File: src/rtl/alu_arbiter.sv
// ---------------------------------------------------------------------------
// alu_arbiter
//
// Purpose:
//   Shares the single combinational EX-stage ALU between two requesters using
//   round-robin arbitration. The winning request's opcode and operands are
//   captured into holding registers that drive the ALU. The ALU result is
//   registered one cycle later and handed back on the winner's response
//   channel with a valid/ready handshake. This block is the only driver of
//   the ALU inputs.
//
// Ports:
//   clk         in   1            rising-edge clock
//   rst         in   1            synchronous, active-high reset
//   req_valid   in   2            bit i: requester i presents an operation
//   req_ready   out  2            bit i: requester i accepted this cycle
//   req_op      in   2x4          per-requester ALU opcode
//   req_rs1     in   2xXLEN       per-requester operand rs1
//   req_rs2     in   2xXLEN       per-requester operand rs2
//   req_imm     in   2xXLEN       per-requester immediate
//   alu_op      out  4            opcode driven to the ALU
//   alu_rs1     out  XLEN         rs1 driven to the ALU
//   alu_rs2     out  XLEN         rs2 driven to the ALU
//   alu_imm     out  XLEN         immediate driven to the ALU
//   alu_result  in   XLEN         combinational result from the ALU
//   resp_valid  out  2            bit i: result for requester i available
//   resp_ready  in   2            bit i: requester i consumes the result
//   resp_data   out  XLEN         result, shared by both response channels
// ---------------------------------------------------------------------------
module alu_arbiter #(
    parameter int XLEN = 32
) (
    input  logic                 clk,
    input  logic                 rst,

    input  logic [1:0]           req_valid,
    output logic [1:0]           req_ready,
    input  logic [1:0][3:0]      req_op,
    input  logic [1:0][XLEN-1:0] req_rs1,
    input  logic [1:0][XLEN-1:0] req_rs2,
    input  logic [1:0][XLEN-1:0] req_imm,

    output logic [3:0]           alu_op,
    output logic [XLEN-1:0]      alu_rs1,
    output logic [XLEN-1:0]      alu_rs2,
    output logic [XLEN-1:0]      alu_imm,
    input  logic [XLEN-1:0]      alu_result,

    output logic [1:0]           resp_valid,
    input  logic [1:0]           resp_ready,
    output logic [XLEN-1:0]      resp_data
);

    typedef enum logic [1:0] {
        IDLE = 2'd0,
        EXEC = 2'd1,
        RESP = 2'd2
    } state_e;

    state_e          state_q,   state_d;
    logic            rrPtr_q,   rrPtr_d;
    logic            gntId_q,   gntId_d;
    logic [3:0]      holdOp_q,  holdOp_d;
    logic [XLEN-1:0] holdRs1_q, holdRs1_d;
    logic [XLEN-1:0] holdRs2_q, holdRs2_d;
    logic [XLEN-1:0] holdImm_q, holdImm_d;
    logic [XLEN-1:0] result_q,  result_d;

    logic            arbValid;
    logic            arbIdx;
    logic            acceptNow;
    logic            respDone;

    // Arbitration. A lone requester always wins; the round-robin pointer only
    // breaks ties, so a single active port can issue back-to-back.
    always_comb begin
        arbValid = |req_valid;
        if (&req_valid) begin
            arbIdx = rrPtr_q;
        end else begin
            arbIdx = req_valid[1];
        end
    end

    // Handshake qualifiers. Only the granted port's resp_ready matters; the
    // other bit is deliberately ignored.
    always_comb begin
        acceptNow = (state_q == IDLE) && arbValid;
        respDone  = (state_q == RESP) && resp_ready[gntId_q];
    end

    // Next-state and output logic. Every register holds by default, so the
    // holding registers and the result only change on accept and in EXEC.
    always_comb begin
        state_d    = state_q;
        rrPtr_d    = rrPtr_q;
        gntId_d    = gntId_q;
        holdOp_d   = holdOp_q;
        holdRs1_d  = holdRs1_q;
        holdRs2_d  = holdRs2_q;
        holdImm_d  = holdImm_q;
        result_d   = result_q;
        req_ready  = 2'b00;
        resp_valid = 2'b00;

        case (state_q)
            IDLE: begin
                if (acceptNow) begin
                    req_ready[arbIdx] = 1'b1;
                    holdOp_d          = req_op[arbIdx];
                    holdRs1_d         = req_rs1[arbIdx];
                    holdRs2_d         = req_rs2[arbIdx];
                    holdImm_d         = req_imm[arbIdx];
                    gntId_d           = arbIdx;
                    rrPtr_d           = ~arbIdx;
                    state_d           = EXEC;
                end
            end

            EXEC: begin
                // The ALU has had a full cycle to settle on the holding
                // registers; whatever it produces (including 0 for opcodes
                // it does not know) is what gets returned.
                result_d = alu_result;
                state_d  = RESP;
            end

            RESP: begin
                resp_valid[gntId_q] = 1'b1;
                if (respDone) begin
                    state_d = IDLE;
                end
            end

            default: begin
                state_d = IDLE;
            end
        endcase
    end

    // State and datapath registers. Reset drops any in-flight operation, so
    // no response can follow a reset.
    always_ff @(posedge clk) begin
        if (rst) begin
            state_q   <= IDLE;
            rrPtr_q   <= 1'b0;
            gntId_q   <= 1'b0;
            holdOp_q  <= '0;
            holdRs1_q <= '0;
            holdRs2_q <= '0;
            holdImm_q <= '0;
            result_q  <= '0;
        end else begin
            state_q   <= state_d;
            rrPtr_q   <= rrPtr_d;
            gntId_q   <= gntId_d;
            holdOp_q  <= holdOp_d;
            holdRs1_q <= holdRs1_d;
            holdRs2_q <= holdRs2_d;
            holdImm_q <= holdImm_d;
            result_q  <= result_d;
        end
    end

    // The ALU sees the holding registers directly, which keeps its inputs
    // stable from EXEC through RESP.
    always_comb begin
        alu_op    = holdOp_q;
        alu_rs1   = holdRs1_q;
        alu_rs2   = holdRs2_q;
        alu_imm   = holdImm_q;
        resp_data = result_q;
    end

    // Structural sanity properties of the handshakes.
    assert property (@(posedge clk) disable iff (rst) $onehot0(req_ready));
    assert property (@(posedge clk) disable iff (rst) $onehot0(resp_valid));
    assert property (@(posedge clk) disable iff (rst)
                     !((|req_ready) && (|resp_valid)));

endmodule
File: config.mk
export PLATFORM = ihp-sg13g2
export DESIGN_NAME = alu_arbiter
export DESIGN_NICKNAME = d
export VERILOG_FILES = /design/src/rtl/alu_arbiter.sv
export SDC_FILE = /design/constraint.sdc
export NUM_CORES = 1
export LEC_CHECK = 0
export ABC_AREA = 1
export BUFFER_PORTS_ARGS = -buffer_cell sg13g2_buf_2
export CELL_PAD_IN_SITES_DETAIL_PLACEMENT = 1
export CELL_PAD_IN_SITES_GLOBAL_PLACEMENT = 1
export CORE_UTILIZATION = 40
export CTS_BUF_LIST = sg13g2_buf_16
export CTS_CLUSTER_DIAMETER = 80
export DETAILED_ROUTE_END_ITERATION = 6
export HOLD_SLACK_MARGIN = 0.03
export PLACE_DENSITY = 0.85
export RECOVER_POWER = 100
export SLEW_MARGIN = 40
export SYNTH_ARGS = -nofsm -noshare
export SYNTH_HDL_FRONTEND = slang
export SYNTH_SLANG_ARGS = --single-unit
export TNS_END_PERCENT = 5
File: constraint.sdc
create_clock -name clk -period 2.7 [get_ports clk]
set_clock_uncertainty 0.05 [all_clocks]
set_input_delay 0.27 -clock clk [delete_from_list [all_inputs] [get_ports clk]]
set_output_delay 0.27 -clock clk [all_outputs]
set_load 0.01 [all_outputs]
# ---- Word-level counts from Yosys, hierarchy flattened
# Index checks and enable logic that the tools add are counted.
dict set report word_totals {
  latchBits 0
  memories 0
  mem_bits_ro 0
  ramBits 0
  reg_bits 136
}
dict set report classes {
  addsub 0
  n_div 0
  muxes 21
  reduce_logical 9
  eq_ne 4
  n_mul 0
  magnitude_cmp 4
  n_bitwise 1
  shift 0
}
# operator n
set ops {}
lappend ops {{$mux 32} 6}
lappend ops {{$mux 2} 5}
lappend ops {{$mux 4} 2}
lappend ops {{$pmux 2 s3} 1}
lappend ops {{$reduce_and 2->1} 3}
lappend ops {{$mux 1} 5}
lappend ops {{$logic_and 1x1->1} 4}
lappend ops {{$lt 1x2->1 const B} 2}
lappend ops {{$ne 2x2->1 const B} 2}
lappend ops {{$demux 1 s1} 2}
lappend ops {{$eq 2x1->1 const B} 1}
lappend ops {{$eq 2x2->1 const B} 1}
lappend ops {{$ge 1x1->1 const B} 2}
lappend ops {{$logic_not 2->1} 1}
lappend ops {{$reduce_or 2->1} 1}
lappend ops {{$not 1->1} 1}

# ---- Longest topological paths before layout
# Gate-level depths: netlist of run 1.
dict set report logic_depth {
  ltp_word 8
  depth_mapped 10
}

# ---- Worst setup path after synthesis of run 1
# No wires, ideal clock.
dict set report synth_path {
  path_kind {input to output}
  from {input req_valid[1]}
  to {output req_ready[0]}
  cell_stages 8
  t_required_ns 2.380
  n_path_buf 4
  t_arrival_ns 0.796
  setup_slack_ns 1.584
  path_cell_list {buf_8 -> nor2_2 -> nor2b_2 -> buf_2 -> nand2_2 -> buf_8 -> buf_16 -> inv_1}
}
dict set report synth_between {
  elab_chain_len 8
  elab_cells_between_ends 11
  classes_between {order compare: 2; mux: 5; reduce/logical: 4}
}
# element line_no
set synth_rtl {}
lappend synth_rtl {{start: declaration} 36} ;# input logic [1:0] req_valid,
lappend synth_rtl {{$reduce_and 2->1} 78} ;# if (&req_valid) begin
lappend synth_rtl {{$mux 1} 78}
lappend synth_rtl {{$lt 1x2->1 (implied by the code) or $ge 1x1->1 (tied branches)} 109} ;# req_ready[arbIdx] = 1'b1;
lappend synth_rtl {{$logic_and 1x1->1 (implied by the code)} 109}
lappend synth_rtl {{$mux 1 (implied by the code)} 109}
lappend synth_rtl {{$demux 1 s1} 109}
lappend synth_rtl {{$mux 2 (*)} 108} ;# if (acceptNow) begin
lappend synth_rtl {{$mux 2 (*)} 106} ;# case (state_q)
lappend synth_rtl {{end: declaration} 37} ;# output logic [1:0] req_ready,
# Every way passes the cells marked *; elsewhere a longest branch is shown, timed or not.

# ---- Worst setup path in the final report of run 1
dict set report layout_path {
  from {register state_q[1]}
  to {output req_ready[0]}
}
dict set report layout_between {
  elab_chain_len 4
}
# element line_no
set layout_rtl {}
lappend layout_rtl {{start: declaration} 60} ;# state_e state_q, state_d;
lappend layout_rtl {{start signal: assignment} 154} ;# state_q <= state_d;
lappend layout_rtl {{$logic_not 2->1 (*)} {88, 106}}
lappend layout_rtl {{$logic_and 1x1->1} 88} ;# acceptNow = (state_q == IDLE) && arbValid;
lappend layout_rtl {{$mux 2} 108}
lappend layout_rtl {{$mux 2 (*)} 106}
# Marked as above.

==> results.toml, run 1 <==
[cts]
cts-buffers-inserted = 49
insertion_delay_ps = 280
clk_pin_slew_ps = 20
tritoncts_sinks = 136
tritoncts = "built"
cts.path.max_buffers = 3
ctsResizeCount = 0
number_of_buffers_inserted_by_hold_repair_at_cts = 0
cts.repair_timing.setup_buffer_count = 0
cts_root_buf = "sg13g2_buf_16"
htreeDepth = 5

[critical_path]
path_max_fanout = 8
worst_ep_arrival_time_ps = 1740
critical_path.endpoint_type = "output pin"
reg2reg_depth = 8
setup_crit_path_kind = "reg -> out"
rr_startpoint = "state_q[1]"
timing.reg2reg.setup_slack_ps = 820
worst_path_required_ps = 2380
startpoint_type = "flop"
crit-reg2reg-capture = "alu_rs2[4]"

[synth]
post_synth_inst_count = 937
synth.lib_cells_used.distinct = 21
synth_top_cell_by_area = "sg13g2_dfrbpq_1"
ys_ff_latch = 136
ys_top_cells_by_area = "sg13g2_dfrbpq_1 (47%), sg13g2_nand2_1 (14%), sg13g2_nor2_2 (8.5%), sg13g2_nand3_1 (6.4%), sg13g2_nor2b_2 (6.2%)"
netlist.area_leader.share_pct = 47.3
syn-mean-instance-area_um2 = 15.0
synth-seq-area-share_pct = 47.3
syn_area_um2 = 14100
synth_warnings = 1

[place]
portBuffers = 373
dp.final_hpwl_um = 35300
numPlacedInstances = 1477
gp_congestion = 0.606
placed_standard_cell_area_um2 = 18200

[sta]
final.min_clock_period_ps = 2060
report.final.slew_viol_count = 0
clock.fmax_mhz = 486
hold_slack_ps = 99.0
finalCritPeriodShare_pct = 76.3
tns_ps = 0
fanout_violations = 1
tightest_slew_ps = 475
hold_viol_final = 0
setup_viol = 0
timing.slew.headroom_pct = 81.1
rsz_0062_raised_after_global_routing = "no"

[layout]
final_net_count = 1766
fill_cells = 2559
final_cells = 1534
inserted_diodes = 0
areaGrowthSynthToFinish_pct = 42.0
fin_area_um2 = 20000
drive_above_1_share_pct = 27.2

[routing]
route.detailed.vias_per_inst = 5.10
top_layer_reached_by_signal_wires = "Metal5"
detailedRoute.firstIterationViolations = 282
number_of_nets_with_antenna_violations_after_routing = 0
length_of_routed_metal4_wiring_um = 519
drt_first_pass_iters = 4
route.final.wire_length_um = 44300
detail_route_metal3_wl_um = 20200
routed_length_on_metal2_um = 23500
via_count = 7830
detail_route.wl_per_cell_um = 28.9
drt_drc_violations_left = 0

[hold_path]
holdPathStages = 3
min_delay_worst_endpoint = "resp_data[29]"
hold_start = "alu_result[29]"
worst_min_delay_path_category = "in -> reg"

[grt]
grt_first_pass_wirelength_um = 64900
aggregate_global_routing_overflow = 0
grt_usage_pct = 11.7
antenna_found_initial = 0
grt_max_degree = 17
first_global_vias = 8504

[floorplan]
die_area_um2 = 49600
io_pins = 374
core_region_area_um2 = 34700
initial_core_util_pct = 40.6
chipWidth_um = 223
floorplan.die.height_um = 223
num_tap_cells = 0
floorplan.rows = 49

[run_status]
status = "complete, but fails checks"
violations = "max-fanout violations"

[pwr]
power.static_leakage_uw = 0.878
power_uw = 7640
power_density_nw_per_um2 = 382
worst_ir_drop_vdd_mv = 5.21

[run]
max-cap-violations = 0
-- sequential cells by signal, indices dropped and copies added (netlist names) --
| name | cells |
|---|---|
| alu_imm | 32 |
| alu_op | 4 |
| alu_rs1 | 32 |
| alu_rs2 | 32 |
| gntId_q | 1 |
| resp_data | 32 |
| rrPtr_q | 1 |
| state_q | 2 |
-- kinds of logic after synthesis --
kind of cell           share of synthesized area, %
AOI/OAI and AO/OA                              6.31
other                                        0.0515
and+or+nand+nor                                37.4
DFF                                            47.3
buffers and inverters                          8.96
-- critical path, cell delays in order, from the launching register on --
cell and delay (ps):
sg13g2_dfrbpq_1 200, sg13g2_nor2_1 210, sg13g2_nor2b_1 390, sg13g2_nand2_2 250, sg13g2_buf_1 210, sg13g2_inv_1 60, sg13g2_buf_1 130
-- layout by cell type (no fill, tap or decap) --
cell type        netlist  final
sg13g2_nand2_1       267    267
sg13g2_buf_2          19    238
sg13g2_buf_1          31    238
sg13g2_dfrbpq_1      136    136
sg13g2_tiehi           1    136
sg13g2_nand3_1       100    100
sg13g2_nor2_2        110     99
sg13g2_a21oi_1        65     65
sg13g2_buf_16          8     49
sg13g2_inv_1          40     48
sg13g2_nor2_1         35     46
sg13g2_nor2b_1         2     42
sg13g2_o21ai_1        33     33
sg13g2_nor2b_2        69     29
sg13g2_nand2_2         2      2
sg13g2_nor3_1          2      2
sg13g2_and3_1          1      1
sg13g2_nor4_1          1      1
sg13g2_nand4_1         1      1
sg13g2_buf_4           5      1
-- cell type report --
class	instances	area (µm²)	share of cell area [%]
clock buffer	49	2220	11.1
clock inverter	8	43.5	0.218
inverter	40	218	1.09
multi-input combinational	688	5970	29.8
sequential	136	6660	33.3
tie	136	987	4.93
timing repair buffer	477	3900	19.5
-- synthesized netlist by cell type, drive strengths merged --
cell type and number:
nand2 269, nor2 145, dfrbpq 136, nand3 100
buf 72, nor2b 71, a21oi 65, inv 40
o21ai 33, nor3 2, and3 1, nand4 1
nor4 1, tiehi 1
-- through the flow --
stage,utilization [%],setup slack (ps)
floorplan,-,1580
global placement,52.4,1040
detailed placement,52.4,1040
CTS,59.0,857
global route,57.7,451
finish,57.7,641
-- per-layer routing --
| layer | vias up | global-route usage (%) |
|---|---|---|
| Metal3 | 89 | 18.7 |
| Metal2 | 3620 | 29.0 |
| Metal1 | 4119 | - |
| Metal4 | 2 | 0 |
| Metal5 | - | 0 |
-- power breakdown --
group | switching (µW) | internal (µW)
combinational | 621 | 378
clock | 923 | 2630
sequential | 74.2 | 3010
-- worst max-delay path by stage --
stage / startpoint / endpoint / slack (ps) / depth (start not counted)
after floorplan: req_valid[1] / req_ready[0] / 1580 / 8
after global placement: req_valid[1] / alu_imm[10] / 1040 / 8
after detailed placement: req_valid[1] / alu_rs1[10] / 1040 / 8
after CTS: state_q[1] / req_ready[0] / 860 / 6
after global routing: state_q[1] / req_ready[0] / 450 / 6
final: state_q[1] / req_ready[0] / 640 / 6
Power figures use the tool's default switching activity.
==> run 2, diff against run 1 <==
Settings changed: CORE_UTILIZATION 40 to 37, PLACE_DENSITY 0.85 to 0.79.
Clock period 2.7 ns to 2 ns, I/O delays scaled along.
==> run 2 against run 1 <==
  * The flow still finishes with violations (max-fanout violations)
  * Total power grew 36%
  * Combinational power grew 39%
  * Sequential power increased by 35%
  * Worst setup slack got worse by 330 ps
  * Largest power group unchanged
  * Highest routed layer unchanged
==> results.toml, run 2 (same netlist as run 1, synthesis figures left out) <==
[run_status]
status = "complete, but fails checks"
violations = "max-fanout violations"

[run]
max-cap-violations = 0

[pwr]
power_density_nw_per_um2 = 504
worst_ir_drop_vdd_mv = 6.89
power_uw = 10400
power.static_leakage_uw = 1.04

[floorplan]
die_area_um2 = 53000
num_tap_cells = 0
initial_core_util_pct = 37.6
floorplan.die.height_um = 230
floorplan.rows = 51
io_pins = 374
core_region_area_um2 = 37500
chipWidth_um = 230

[routing]
via_count = 8068
detailedRoute.firstIterationViolations = 375
length_of_routed_metal4_wiring_um = 941
drt_drc_violations_left = 0
route.final.wire_length_um = 45900
detail_route.wl_per_cell_um = 29.2
route.detailed.vias_per_inst = 5.14
number_of_nets_with_antenna_violations_after_routing = 0
drt_first_pass_iters = 4
routed_length_on_metal2_um = 23400
detail_route_metal3_wl_um = 21600

[cts]
cts.repair_timing.setup_buffer_count = 0
insertion_delay_ps = 290
cts-buffers-inserted = 49
cts_root_buf = "sg13g2_buf_16"
tritoncts = "built"
htreeDepth = 5
cts.path.max_buffers = 3
clk_pin_slew_ps = 20
tritoncts_sinks = 136

[critical_path]
path_max_fanout = 8
worst_ep_arrival_time_ps = 1440
setup_crit_path_kind = "reg -> out"
worst_path_required_ps = 1750
crit_end = "req_ready[0]"
critical_path.endpoint_type = "output pin"
worstSetupStartpoint = "rrPtr_q"
crit-reg2reg-capture = "alu_rs1[23]"
reg2reg_depth = 9
startpoint_type = "flop"
timing.reg2reg.setup_slack_ps = 320
rr_startpoint = "rrPtr_q"

[sta]
clock.fmax_mhz = 591
fanout_violations = 1
report.final.slew_viol_count = 0
rsz_0062_raised_after_global_routing = "no"
timing.slew.headroom_pct = 82.9
setup_viol = 0
tns_ps = 0
finalCritPeriodShare_pct = 84.6
final.min_clock_period_ps = 1690
tightest_slew_ps = 429
hold_viol_final = 0

[place]
numPlacedInstances = 1484
gp_congestion = 0.605
portBuffers = 373
dp.final_hpwl_um = 35300

[hold_path]
worst_min_delay_path_category = "in -> reg"
hold_start = "alu_result[15]"

[layout]
final_net_count = 1803
final_cells = 1571
layout.cells.most_common = "sg13g2_nand2_1"
drive_above_1_share_pct = 27.2
areaGrowthSynthToFinish_pct = 46.0
most_frequent_cells_in_the_layout = "sg13g2_nand2_1 (269), sg13g2_buf_1 (244), sg13g2_buf_2 (240)"
inserted_diodes = 0

[grt]
aggregate_global_routing_overflow = 0
grt_first_pass_wirelength_um = 66600
antenna_found_initial = 0
grt_max_degree = 17
first_global_vias = 8819
grt_usage_pct = 11.2
==> run 2: cell types whose count changed in the layout (fill, tap and decap cells not counted), moves of 6 or more <==
cell / change
sg13g2_buf_1: +6
sg13g2_dlygate4sd3_1: +30
sg13g2_nor2_1: +14
sg13g2_nor2_2: -14
sg13g2_nor2b_1: -25
sg13g2_nor2b_2: +25
==> run 2: stage by stage <==
step	area (µm²)	util [%]	hold WS, ps	worst slack [ps]
after global routing	20600	54.9	33.0	114
final	20600	54.9	57.3	307
after floorplan	15100	-	232	984
after detailed placement	18300	48.7	245	366
after global placement	18300	48.7	241	399
after CTS	21000	56.1	31.9	312
==> run 2: worst min path at each step <==
stage | endpoint | slack (ps) | cells past startpoint
final | resp_data[15] | 60 | 3
after global routing | resp_data[17] | 30 | 3
after CTS | resp_data[15] | 30 | 3
after detailed placement | alu_rs1[6] | 250 | 2
after global placement | alu_rs2[15] | 240 | 2
after floorplan | rrPtr_q | 230 | 2
==> run 2: where the power goes <==
part / total, µW / internal [µW] / switching (µW)
clock network: 4820 / 3560 / 1270
logic: 1390 / 552 / 841
registers: 4160 / 4060 / 104
total: 10400 / 8160 / 2210
==> run 2: critical path, cell delays in order (launching register included) <==
cell and delay (ps):
sg13g2_dfrbpq_1 180, sg13g2_inv_1 40, sg13g2_nand2_1 110, sg13g2_nand2_1 220, sg13g2_nand2_1 110, sg13g2_buf_2 150
sg13g2_buf_2 190, sg13g2_inv_1 60, sg13g2_buf_1 90
==> run 2: routing by layer <==
| metal | track usage (%) | part of all wire (%) | vias to the layer above |
|---|---|---|---|
| Metal1 | - | - | 4198 |
| Metal2 | 27.0 | 51 | 3754 |
| Metal3 | 18.6 | 47 | 112 |
| Metal4 | 0.107 | 2.0 | 4 |
| Metal5 | 0 | 0.017 | - |
==> run 2: timing repair <==
| item | 4_1_cts | 5_1_grt |
|---|---|---|
| hold buffers | 30 | 0 |
| gates resized for setup | 0 | 0 |
| endpoints found under the hold margin | 32 | 0 |
==> run 2: layout make-up <==
type / instances / area (µm²)
clock buffers: 49 / 2220
clock inverters: 8 / 43.5
fillers: 2721 / 16900
inverters: 40 / 218
multi-input cells: 688 / 6000
flip-flops and latches: 136 / 6660
tie cells: 136 / 987
repair buffers: 514 / 4440
==> run 3, diff against run 2 <==
Clock period 2 ns to 1.6 ns, I/O delays scaled along.
==> run 3 against run 2 <==
  * Worst hold slack improved by 28 ps
  * Highest routed layer is now Metal4
  * First-iteration DRC count decreased by 2.1%
  * Combinational power increased by 27%
  * Non-clock buffer count increased by 3
  * Sequential cell count unchanged
  * Largest power group unchanged
  * Sequential share of layout area decreased by 0.19 points
  * Largest cell class unchanged
  * Final area increased by 0.58%
  * Critical endpoint is now req_ready[1]
  * The run still ends with max-fanout violations unresolved
==> results.toml, run 3 (same netlist as run 1, synthesis figures left out) <==
[run_status]
status = "complete, but fails checks"
violations = "max-fanout violations"

[cts]
tritoncts = "built"
cts.repair_timing.setup_buffer_count = 0
cts_root_buf = "sg13g2_buf_16"
htreeDepth = 5
tritoncts_sinks = 136
ctsResizeCount = 0
clk_pin_slew_ps = 20
cts-buffers-inserted = 49
insertion_delay_ps = 280
cts.path.max_buffers = 3

[sta]
tns_ps = 0
hold_slack_ps = 85.4
tightest_slew_ps = 299
timing.slew.headroom_pct = 88.1
hold_viol_final = 0
report.final.slew_viol_count = 0
fanout_violations = 1
setup_viol = 0
finalWorstSetupSlack_ps = 146
rsz_0062_raised_after_global_routing = "no"
finalCritPeriodShare_pct = 90.9
final.min_clock_period_ps = 1450
clock.fmax_mhz = 688

[pwr]
power.static_leakage_uw = 1.03
power_uw = 13000
power_density_nw_per_um2 = 628
worst_ir_drop_vdd_mv = 13.3

[place]
preCtsSetupSlack_ps = 231
portBuffers = 373
gp_congestion = 0.591
dp.final_hpwl_um = 35800

[grt]
antenna_found_initial = 0
first_global_vias = 8806
grt_first_pass_wirelength_um = 66400
aggregate_global_routing_overflow = 0
grt_max_degree = 17
grt_usage_pct = 11.2

[routing]
number_of_nets_with_antenna_violations_after_routing = 0
detail_route.wl_per_cell_um = 28.9
detail_route_metal3_wl_um = 20700
route.detailed.vias_per_inst = 5.00
route.final.wire_length_um = 45500
via_count = 7872
drt_drc_violations_left = 0
routed_length_on_metal2_um = 24000
drt_first_pass_iters = 4
top_layer_reached_by_signal_wires = "Metal4"
length_of_routed_metal4_wiring_um = 791
detailedRoute.firstIterationViolations = 367

[critical_path]
timing.reg2reg.setup_slack_ps = 170
worstSetupStartpoint = "state_q[1]"
timing.critical_path.cells = "nor2_2 > buf_1 > buf_1 > nand2_1 > inv_1 > buf_2"
startpoint_type = "flop"
timing.critical_path.slowest_stage_cell = "sg13g2_dfrbpq_1"
critical-path-max-stage-delay_ps = 210
critPathTopFamily = "buffers and inverters"
critical_path.endpoint_type = "output pin"
rr_startpoint = "state_q[1]"
cpMostUsedCell = "sg13g2_buf_1"
timing.critical_path.buf_inv = 4
worst_ep_arrival_time_ps = 1240
setup_crit_path_kind = "reg -> out"
path_max_fanout = 8
worst_path_required_ps = 1390

[layout]
most_frequent_cells_in_the_layout = "sg13g2_nand2_1 (269), sg13g2_buf_2 (244), sg13g2_buf_1 (236)"
sequential_cell_area_um2 = 6660
layout.cells.most_common = "sg13g2_nand2_1"
inserted_diodes = 0
areaGrowthSynthToFinish_pct = 46.9
multi_input_logic_area_um2 = 6010
final_net_count = 1806
fill_cells = 2710
drive_above_1_share_pct = 27.8

[floorplan]
core_region_area_um2 = 37500
floorplan.rows = 51
die_area_um2 = 53000
floorplan.die.height_um = 230
chipWidth_um = 230
initial_core_util_pct = 37.6
num_tap_cells = 0
io_pins = 374

[run]
max-cap-violations = 0

[hold_path]
hold_start = "req_imm[26]"
worst_min_delay_path_category = "in -> reg"
run 3: worst min-delay path: cells and delay by family:
family | cells | cell delay (ps)
buffers and inverters | 1 | 60
AND/OR/NAND/NOR | 3 | 170
run 3: worst paths after layout:
kind                  endpoint  cells after the start
hold / removal     alu_imm[26]                      4
hold reg to reg        rrPtr_q                      2
setup / recovery  req_ready[1]                      6
setup reg to reg    alu_imm[9]                      8
run 3: area by class of cell:
class | instances | share of cell area [%]
sequential | 136 | 32.2
multi-input combinational | 688 | 29.0
timing repair buffer | 517 | 22.0
clock buffer | 49 | 10.7
tie | 136 | 4.77
inverter | 40 | 1.05
clock inverter | 8 | 0.210
run 3: metrics by stage:
stage	utilization, %	cells	cell area [µm²]
2_1_floorplan	-	1072	15100
3_3_place_gp	48.8	1484	18300
3_5_place_dp	48.8	1484	18300
4_1_cts	56.3	1574	21100
5_1_grt	55.2	1574	20700
6_report	55.2	1574	20700
run 3: timing repair:
| action | 4_1_cts | 5_1_grt |
|---|---|---|
| endpoints found under the hold margin | 33 | 0 |
| hold buffers | 33 | 0 |
| endpoints found under the setup margin | 0 | 0 |
run 3: metal layers:
metal,GRT usage [%],vias to the layer above
Metal1,-,4192
Metal2,27.2,3594
Metal3,18.1,86
Metal4,0.198,0
Metal5,0,-
run 3: power breakdown:
part,switching (µW),internal [µW]
Combinational,1050,716
Sequential,129,5070
Clock,1580,4440
